===== config.mk =====
export PLATFORM = asap7
export DESIGN_NAME = regfile_scoreboard_flat
export DESIGN_NICKNAME = d
export VERILOG_FILES = /design/src/rtl/regfile_scoreboard_if.sv /design/src/rtl/regfile_scoreboard.sv /design/src/flat_wrapper.sv
export SDC_FILE = /design/constraint.sdc
export NUM_CORES = 2
export LEC_CHECK = 0
export BUFFER_PORTS_ARGS = -buffer_cell BUFx2_ASAP7_75t_R
export CORE_ASPECT_RATIO = 2
export CORE_MARGIN = 1
export CORE_UTILIZATION = 64
export CORNER = TC
export DETAILED_ROUTE_END_ITERATION = 12
export PLACE_DENSITY = 0.85
export RECOVER_POWER = 100
export SLEW_MARGIN = 20
export SYNTH_ARGS = -nofsm -noshare
export SYNTH_HDL_FRONTEND = slang
export SYNTH_SLANG_ARGS = --single-unit

===== constraint.sdc =====
# times in ps, capacitances in fF
create_clock -name clock -period 970 [get_ports clock]
set_input_delay 242.5 -clock clock [delete_from_list [all_inputs] [get_ports clock]]
set_output_delay 242.5 -clock clock [all_outputs]
set_load 3 [all_outputs]

===== src/rtl/regfile_scoreboard_if.sv =====
// regfile_scoreboard_if
//   Bundles the decode, writeback and hazard-side signals of the register
//   file so they travel as one port.
//   master : the pipeline side. It drives the read addresses, the write
//            strobes and the issue strobe, and it receives the read data,
//            the busy flags, hazard and pend_count.
//   slave  : the register file itself.
//   Parameters: DATA_W is the register width. ADDR_W is the address width.
interface regfile_scoreboard_if #(
  parameter int DATA_W = 32,
  parameter int ADDR_W = 5
);
  logic [ADDR_W-1:0] rd_addr1;
  logic [ADDR_W-1:0] rd_addr2;
  logic [ADDR_W-1:0] rd_addr3;
  logic [DATA_W-1:0] rd_data1;
  logic [DATA_W-1:0] rd_data2;
  logic [DATA_W-1:0] rd_data3;

  logic              wr_en_a;
  logic [ADDR_W-1:0] wr_addr_a;
  logic [DATA_W-1:0] wr_data_a;
  logic              wr_en_b;
  logic [ADDR_W-1:0] wr_addr_b;
  logic [DATA_W-1:0] wr_data_b;

  logic              issue_en;
  logic [ADDR_W-1:0] issue_addr;

  logic              busy1;
  logic              busy2;
  logic              busy3;
  logic              hazard;
  logic [ADDR_W:0]   pend_count;

  modport master (
    output rd_addr1, rd_addr2, rd_addr3,
    output wr_en_a, wr_addr_a, wr_data_a,
    output wr_en_b, wr_addr_b, wr_data_b,
    output issue_en, issue_addr,
    input  rd_data1, rd_data2, rd_data3,
    input  busy1, busy2, busy3, hazard, pend_count
  );

  modport slave (
    input  rd_addr1, rd_addr2, rd_addr3,
    input  wr_en_a, wr_addr_a, wr_data_a,
    input  wr_en_b, wr_addr_b, wr_data_b,
    input  issue_en, issue_addr,
    output rd_data1, rd_data2, rd_data3,
    output busy1, busy2, busy3, hazard, pend_count
  );
endinterface


===== src/rtl/regfile_scoreboard.sv =====
// regfile_scoreboard
//   Register file with these features:
//     - three combinational read ports,
//     - two prioritised write ports (A beats B on the same address),
//     - same-cycle write-to-read bypass,
//     - an optional hardwired zero register,
//     - a per-register pending scoreboard with a registered pending count.
//   Ports:
//     clock - rising-edge clock.
//     reset - synchronous, active-high. It clears the array, the
//             scoreboard and the count, and it forces the read data and
//             busy outputs to 0 while it is held.
//     bus   - regfile_scoreboard_if.slave. It carries the read ports, the
//             write ports A and B, the issue strobe, busy1-3, hazard and
//             pend_count.
//   Parameters:
//     DATA_W   - register width.
//     ADDR_W   - address width. The depth is 2**ADDR_W.
//     ZERO_REG - 1 makes register 0 read as zero. Writes and issues to
//                register 0 are then ignored.
module regfile_scoreboard #(
  parameter int DATA_W   = 32,
  parameter int ADDR_W   = 5,
  parameter int ZERO_REG = 1
) (
  input  logic                 clock,
  input  logic                 reset,
  regfile_scoreboard_if.slave  bus
);

  localparam int                DEPTH     = 2 ** ADDR_W;
  localparam logic [ADDR_W-1:0] ADDR_ZERO = {ADDR_W{1'b0}};
  localparam logic              ZERO_EN   = (ZERO_REG != 0);

  logic [DATA_W-1:0] regMem [DEPTH];
  logic [DEPTH-1:0]  pending;
  logic [ADDR_W:0]   pendCount;

  logic              wrEffA;
  logic              wrEffB;
  logic              issueEff;
  logic              storeB;
  logic [ADDR_W-1:0] rdAddr [3];
  logic [DATA_W-1:0] rdData [3];
  logic [2:0]        busy;
  logic [DEPTH-1:0]  pendingNxt;
  logic [ADDR_W:0]   pendCountNxt;
  logic              riseIssue;
  logic              fallA;
  logic              fallB;

  function automatic logic isZeroAddr(input logic [ADDR_W-1:0] addr);
    return ZERO_EN && (addr == ADDR_ZERO);
  endfunction

  assign rdAddr[0] = bus.rd_addr1;
  assign rdAddr[1] = bus.rd_addr2;
  assign rdAddr[2] = bus.rd_addr3;

  // Drop any strobe that targets the hardwired zero register. B only
  // stores when A is not writing the same address.
  always_comb begin
    wrEffA   = bus.wr_en_a  && !isZeroAddr(bus.wr_addr_a);
    wrEffB   = bus.wr_en_b  && !isZeroAddr(bus.wr_addr_b);
    issueEff = bus.issue_en && !isZeroAddr(bus.issue_addr);
    storeB   = wrEffB && !(wrEffA && (bus.wr_addr_a == bus.wr_addr_b));
  end

  // Read mux with bypass, plus busy flags. A same-cycle write supplies the
  // value, so the matching busy flag is masked and no stall is needed.
  always_comb begin
    for (int p = 0; p < 3; p++) begin
      if (reset) begin
        rdData[p] = {DATA_W{1'b0}};
      end else if (isZeroAddr(rdAddr[p])) begin
        rdData[p] = {DATA_W{1'b0}};
      end else if (wrEffA && (bus.wr_addr_a == rdAddr[p])) begin
        rdData[p] = bus.wr_data_a;
      end else if (wrEffB && (bus.wr_addr_b == rdAddr[p])) begin
        rdData[p] = bus.wr_data_b;
      end else begin
        rdData[p] = regMem[rdAddr[p]];
      end
      busy[p] = !reset
             && !isZeroAddr(rdAddr[p])
             && pending[rdAddr[p]]
             && !(wrEffA && (bus.wr_addr_a == rdAddr[p]))
             && !(wrEffB && (bus.wr_addr_b == rdAddr[p]));
    end
  end

  // Next scoreboard vector. An issue to an address re-marks it pending even
  // when a write clears the same address, because the new producer wins.
  always_comb begin
    pendingNxt = {DEPTH{1'b0}};
    for (int i = 0; i < DEPTH; i++) begin
      pendingNxt[i] = (issueEff && (bus.issue_addr == ADDR_W'(i)))
                   || (pending[i]
                       && !(wrEffA && (bus.wr_addr_a == ADDR_W'(i)))
                       && !(wrEffB && (bus.wr_addr_b == ADDR_W'(i))));
    end
  end

  // Incremental count update. A bit that is set from 0 adds one, and a bit
  // that is cleared from 1 subtracts one. fallB is suppressed when A
  // already clears the same bit, so that bit is not counted twice.
  always_comb begin
    riseIssue = issueEff && !pending[bus.issue_addr];
    fallA     = wrEffA && pending[bus.wr_addr_a]
             && !(issueEff && (bus.issue_addr == bus.wr_addr_a));
    fallB     = wrEffB && pending[bus.wr_addr_b]
             && !(issueEff && (bus.issue_addr == bus.wr_addr_b))
             && !(wrEffA && (bus.wr_addr_a == bus.wr_addr_b));
    pendCountNxt = pendCount
                 + {{ADDR_W{1'b0}}, riseIssue}
                 - {{ADDR_W{1'b0}}, fallA}
                 - {{ADDR_W{1'b0}}, fallB};
  end

  // Storage array. Reset clears every entry and discards writes in that
  // cycle.
  always_ff @(posedge clock) begin
    if (reset) begin
      for (int i = 0; i < DEPTH; i++) begin
        regMem[i] <= {DATA_W{1'b0}};
      end
    end else begin
      if (storeB) begin
        regMem[bus.wr_addr_b] <= bus.wr_data_b;
      end
      if (wrEffA) begin
        regMem[bus.wr_addr_a] <= bus.wr_data_a;
      end
    end
  end

  // Scoreboard and pending-count registers.
  always_ff @(posedge clock) begin
    if (reset) begin
      pending   <= {DEPTH{1'b0}};
      pendCount <= {(ADDR_W + 1){1'b0}};
    end else begin
      pending   <= pendingNxt;
      pendCount <= pendCountNxt;
    end
  end

  assign bus.rd_data1   = rdData[0];
  assign bus.rd_data2   = rdData[1];
  assign bus.rd_data3   = rdData[2];
  assign bus.busy1      = busy[0];
  assign bus.busy2      = busy[1];
  assign bus.busy3      = busy[2];
  assign bus.hazard     = busy[0] | busy[1];
  assign bus.pend_count = pendCount;

endmodule


===== src/flat_wrapper.sv =====
// flat-port wrapper written by rule: the top's interface ports become plain ports
module regfile_scoreboard_flat 
#(
  parameter int DATA_W   = 32,
  parameter int ADDR_W   = 5,
  parameter int ZERO_REG = 1
)
  (clock, reset, bus_rd_addr1, bus_rd_addr2, bus_rd_addr3, bus_wr_en_a, bus_wr_addr_a, bus_wr_data_a, bus_wr_en_b, bus_wr_addr_b, bus_wr_data_b, bus_issue_en, bus_issue_addr, bus_rd_data1, bus_rd_data2, bus_rd_data3, bus_busy1, bus_busy2, bus_busy3, bus_hazard, bus_pend_count);
  regfile_scoreboard_if #(.DATA_W(DATA_W), .ADDR_W(ADDR_W)) bus_i ();
  input  logic clock;
  input  logic reset;
  input wire logic [$bits(bus_i.rd_addr1)-1:0] bus_rd_addr1;
  input wire logic [$bits(bus_i.rd_addr2)-1:0] bus_rd_addr2;
  input wire logic [$bits(bus_i.rd_addr3)-1:0] bus_rd_addr3;
  input wire logic [$bits(bus_i.wr_en_a)-1:0] bus_wr_en_a;
  input wire logic [$bits(bus_i.wr_addr_a)-1:0] bus_wr_addr_a;
  input wire logic [$bits(bus_i.wr_data_a)-1:0] bus_wr_data_a;
  input wire logic [$bits(bus_i.wr_en_b)-1:0] bus_wr_en_b;
  input wire logic [$bits(bus_i.wr_addr_b)-1:0] bus_wr_addr_b;
  input wire logic [$bits(bus_i.wr_data_b)-1:0] bus_wr_data_b;
  input wire logic [$bits(bus_i.issue_en)-1:0] bus_issue_en;
  input wire logic [$bits(bus_i.issue_addr)-1:0] bus_issue_addr;
  output wire logic [$bits(bus_i.rd_data1)-1:0] bus_rd_data1;
  output wire logic [$bits(bus_i.rd_data2)-1:0] bus_rd_data2;
  output wire logic [$bits(bus_i.rd_data3)-1:0] bus_rd_data3;
  output wire logic [$bits(bus_i.busy1)-1:0] bus_busy1;
  output wire logic [$bits(bus_i.busy2)-1:0] bus_busy2;
  output wire logic [$bits(bus_i.busy3)-1:0] bus_busy3;
  output wire logic [$bits(bus_i.hazard)-1:0] bus_hazard;
  output wire logic [$bits(bus_i.pend_count)-1:0] bus_pend_count;
  assign bus_i.rd_addr1 = bus_rd_addr1;
  assign bus_i.rd_addr2 = bus_rd_addr2;
  assign bus_i.rd_addr3 = bus_rd_addr3;
  assign bus_i.wr_en_a = bus_wr_en_a;
  assign bus_i.wr_addr_a = bus_wr_addr_a;
  assign bus_i.wr_data_a = bus_wr_data_a;
  assign bus_i.wr_en_b = bus_wr_en_b;
  assign bus_i.wr_addr_b = bus_wr_addr_b;
  assign bus_i.wr_data_b = bus_wr_data_b;
  assign bus_i.issue_en = bus_issue_en;
  assign bus_i.issue_addr = bus_issue_addr;
  assign bus_rd_data1 = bus_i.rd_data1;
  assign bus_rd_data2 = bus_i.rd_data2;
  assign bus_rd_data3 = bus_i.rd_data3;
  assign bus_busy1 = bus_i.busy1;
  assign bus_busy2 = bus_i.busy2;
  assign bus_busy3 = bus_i.busy3;
  assign bus_hazard = bus_i.hazard;
  assign bus_pend_count = bus_i.pend_count;
  regfile_scoreboard #(.DATA_W(DATA_W), .ADDR_W(ADDR_W), .ZERO_REG(ZERO_REG)) u_core (.clock(clock), .reset(reset), .bus(bus_i));
endmodule

# Word-level counts from Yosys, hierarchy flattened
# Memory sizes are Yosys's and may differ from the RTL's.
# Index checks and enable logic that the tools add are counted.
[classes]
addsub = 3
order_cmp = 6
n_eq_ne = 102
n_mux = 38
bitwise = 1
reduce_logical = 312
[ops]
columns = ["op", "count"]
rows = [
  ["$mux 32", 14],
  ["$eq 5x5->1 const B", 48],
  ["$logic_and 1x1->1", 191],
  ["$eq 5x4->1 const B", 24],
  ["$logic_not 1->1", 81],
  ["$reduce_or 32->1", 2],
  ["$eq 5x3->1 const B", 12],
  ["$eq 5x5->1", 9],
  ["$lt 5x6->1 const B", 6],
  ["$logic_or 1x1->1", 32],
  ["$bmux 1 s5", 6],
  ["$eq 5x2->1 const B", 6],
  ["$logic_not 5->1", 6],
  ["$mux 1", 16],
  ["$eq 5x1->1 const B", 3],
  ["$sub 6x1->6", 2],
  ["$mux 5", 2],
  ["$add 6x1->6", 1],
  ["$or 1x1->1", 1],
]
[word_totals]
reg_bits = 38
ram_bits = 1024
inputBits = 99
elab_cells = 465
n_memories = 1
[memory_table]
columns = ["memory", "words", "width", "read_ports", "rd_clocked_by_memory_dff", "wr", "line_no", "source"]
rows = [
  ["u_core.regMem", 32, 32, 3, 0, 32, "regfile_scoreboard.sv:35", "logic [DATA_W-1:0] regMem [DEPTH];"],
]

# Longest topological paths before layout
[logic_depth]
depth_word = 11
ltp_mapped = 19
depth_no_buf = 16

# Worst setup path before layout
# OpenSTA, ideal clock, no wires.
[synth_timing]
kind = "in2reg"
from = "input port bus_wr_addr_b[1]"
to = "register u_core.pendCount[5], in the netlist u_core.bus.pend_count[5]"
setup_time_ps = 17.3
t_arrival_ps = 797.2
path_slack_ps = 155.5
path_stages = 19
n_path_buf = 4
cell_sequence = "BUFx2 -> BUFx2 -> BUFx2 -> BUFx2 -> NAND2x1 -> OA211x2 -> OA21x2 -> OR4x1 -> OA211x2 -> FAx1 -> AND2x2 -> NAND2x1 -> FAx1 -> INVx1 -> AND4x1 -> INVx1 -> AND2x2 -> XNOR2x2 -> AND2x2"
[synth_via]
elab_chain_len = 7
word_cells_on_any_way = 15
cone_classes = "add/sub (1); eq/ne (2); mux (2); reduce/logical (10)"
[synth_rtl]
columns = ["element", "line_no", "source"]
rows = [
  ["start: declaration", "flat_wrapper.sv:19", "input wire logic [$bits(bus_i.wr_addr_b)-1:0] bus_wr_addr_b;"],
  ["parallel branches: the longest is 5 deep, another holds $bmux 1 s5", "-", ""],
  ["$logic_and 1x1->1 *", "regfile_scoreboard.sv:113", "&& !(wrEffA && (bus.wr_addr_a == bus.wr_addr_b));"],
  ["$sub 6x1->6 *", "regfile_scoreboard.sv:117", "- {{ADDR_W{1'b0}}, fallB};"],
  ["end signal: assignment", "regfile_scoreboard.sv:141", "pendCount <= {(ADDR_W + 1){1'b0}};"],
  ["end signal: assignment", "regfile_scoreboard.sv:144", "pendCount <= pendCountNxt;"],
  ["end: declaration", "regfile_scoreboard.sv:37", "logic [ADDR_W:0] pendCount;"],
]
# Every way passes the cells marked *. The select of a mux whose other input is x is not followed.
# A chain may end at the register's enable or synchronous reset.

==> reports/qor.csv <==
metric,value,unit
power_frac_seq,41.3,%
start_util,64.4,%
dr.first_iter.drc_count,6154,
required,1055,ps
worst_pin_slew,518,ps
slew_viol_final,586,
first_pass_iters,8,
post_cts.repair.setup_buffers,0,
grt_util_all_layers,28.4,%
htree_levels,2,
critPathCaptureType,register,
cts_tree,done,
dieHeight,61.7,µm
drive_gt1_share,40.6,%
synth-xor-area-share,0.732,%
fin_skew,5.71,ps
power_density,2810,mW/mm²
route.detailed.drc,0,
cts.clk_slew.worst_paths,18,ps
yosysSeqAreaShare,26.3,%
yosys.area_share.adder,0.0358,%
synth_comb_area_leader,compound AO/OA/AOI/OAI gates,
cts_buffer_depth,3,
n_antenna_cell,0,
fillCellCount,9090,
syn_nets,9715,
synthesis.area,0.00114,mm²
syn_avg_cell_area,0.118,µm²
cts_resized,0,
p_sw,981,µW
cts_inserted_buffers,49,
grt_util_m3,52.1,%
finalHoldViolCount,0,
crit_path_start_kind,input pin,
wl_per_cell,5.18,µm
max_clock_freq,1010,MHz
max-slew-margin-rel,-62.0,%
outcome,finished with violations,
cp.arrival,1075,ps
routed-via-count,112882,
wl,49300,µm
cts_root_buf,BUFx16f,
dp_slack,73.7,ps
max-vdd-ir-drop,2.10,mV
ant_nets,0,
core_area,0.00177,mm²
finalWorstSetupSlack,-20.0,ps
areaGrowthSynthToFinish,-0.191,%
p_comb_share,24.7,%
synthCells,9614,
die_w,31.8,µm
viasPerCell,11.9,
numClockSinks,1029,
layout.cells.non_filler,9519,
period_needed,990,ps
total_power,3190,µW
synth_warnings,1,
rsz0062_at_grt,no,
use_m2,47.5,%
grt_overflow,0,
violations,"max-capacitance violations, max-slew violations, negative setup slack",
grt_max_degree,122,
grt_pass1_wl,65300,µm
critical_path_class,input pin to register,
finalSetupViolations,16,
nets,9029,
grt.busiest_layer,M3,
num_io_pins,205,
p_leak,1.05,µW
ys_types,40,
m4_usage,16.4,%
path_max_fanout,35,
rows,220,
cts_hold_buf,0,
synth_seq_cells,1029,
io_buffers,204,
grt_pass1_vias,95423,
yosys.area_share.simple,22.0,%
min_path_type,register to register,
synth-compound-area-share,39.2,%
p_sw_share,30.7,%
p_int,2210,µW
hpwl,28600,µm
clock_power_share,34.0,%
placed_cells,9425,
period_share,102,%
maxCapViolations,8,
gp_congestion,0.712,
clkLatencyLatePin,103,ps
dieArea,0.00196,mm²
-- final timing paths --
| path | from | endpoint | slack (ps) | cells past startpoint |
|---|---|---|---|---|
| worst max-delay path | bus_wr_addr_a[1] | u_core.regMem[18][24]$_DFFE_PP_ | -20 | 8 |
| worst min-delay path | u_core.pending[16]$_SDFF_PP0_ | u_core.pending[16]$_SDFF_PP0_ | 68 | 2 |
| worst max register to register | u_core.pending[23]$_SDFF_PP0_ | u_core.bus.pend_count[5]$_SDFF_PP0_ | 359 | 16 |
| worst min register to register | u_core.pending[16]$_SDFF_PP0_ | u_core.pending[16]$_SDFF_PP0_ | 68 | 2 |
-- state kept, by name (all words and copies together) (netlist names) --
name                   cells
u_core.regMem            992
u_core.pending            31
u_core.bus.pend_count      6
-- kinds of logic after synthesis --
family	Yosys count
adders and majority gates	2
xor gates and xnor gates	52
and+or+nand+nor	2830
DFF	1029
buffers and inverters	2191
AOI/OAI and AO/OA	3510
-- cell usage in the layout (no fill, tap or decap), types with 270 or more instances in the layout --
cell,netlist,final
OR3x1,423,423
AO222x2,760,760
OA21x2,296,296
INVx1,971,959
AO21x1,546,546
DFFHQNx1,1029,1029
OA211x2,1318,1318
AND3x1,259,270
NAND2x1,1345,1345
AND2x2,361,364
-- metrics by stage --
step	setup TNS, ps	instance area (µm²)	hold slack [ps]	utilization, %
detailed placement	0	1110	66.3	62.9
global placement	0	1110	65.4	62.9
finish	-194	1140	68.2	64.3
floorplan	0	1140	64.0	-
CTS	0	1140	67.4	64.4
global route	0	1140	70.2	64.3
-- layout make-up --
type                       instances  area (µm²)  share of cell area (%)
clock inverter                    14        1.27                   0.112
multi-input combinational       6394         705                    62.0
timing repair buffer             483        46.0                    4.05
sequential                      1029         300                    26.4
tap                              551        16.1                    1.41
inverter                         971        42.8                    3.76
clock buffer                      77        26.0                    2.28
-- layer usage --
metal / wire length [µm] / vias to the layer above / share of wire [%]
M1: - / 34371 / -
M2: 8930 / 54753 / 18
M3: 20500 / 17427 / 42
M4: 11300 / 5464 / 23
M5: 7530 / 727 / 15
M6: 631 / 140 / 1.3
M7: 400 / - / 0.81
-- cell usage after synthesis --
library cell     n  share of area, %
AOI21x1          1             0.010
AND2x4           3             0.038
AOI221x1         3             0.054
OR3x1          423               3.2
OA211x2       1318                13
AND4x1           8             0.072
OA22x2          39              0.50
FAx1             2             0.036
OAI21x1         17              0.17
OR4x1           64              0.57
OA33x2          64              0.82
AND2x2         361               2.8
DFFHQNx1      1029                26
AND5x1           7             0.072
AO222x2        760                12
BUFx2         1172               7.5
OAI22x1         30              0.38
BUFx6f          12              0.15
NAND2x1       1345                10
OA21x2         296               2.7
AND3x2           3             0.027
AO221x1        172               2.2
XOR2x2          25              0.35
AND3x4          10              0.18
BUFx5            1             0.010
AO21x1         546               4.2
NOR2x2           2             0.026
AOI211x1        49              0.75
XNOR2x2         27              0.38
OR2x2          145               1.1
NOR2x1         193               1.5
AO32x1         170               1.7
OR5x1            6             0.061
NOR3x1           1             0.014
INVx1          971               3.7
AO33x2          13              0.17
BUFx4f           1             0.010
BUFx3           34              0.26
AOI22x1         32              0.41
AND3x1         259               2.0
-- worst max-delay path: stages --
cell	delay, ps
BUFx2	26
BUFx2	70
XOR2x2	53
OR5x1	28
OA21x2	50
AND3x1	172
NOR2x1	272
AO222x2	113
-- power by group through the flow --
stage	clock [µW]	sequential, µW	combinational (µW)
finish	1080	1320	788
global route	1090	1320	780
CTS	1050	1320	748
detailed placement	0	1370	745
global placement	0	1370	739
floorplan	0	1360	599
No activity file was read; power rests on OpenSTA's default activity.
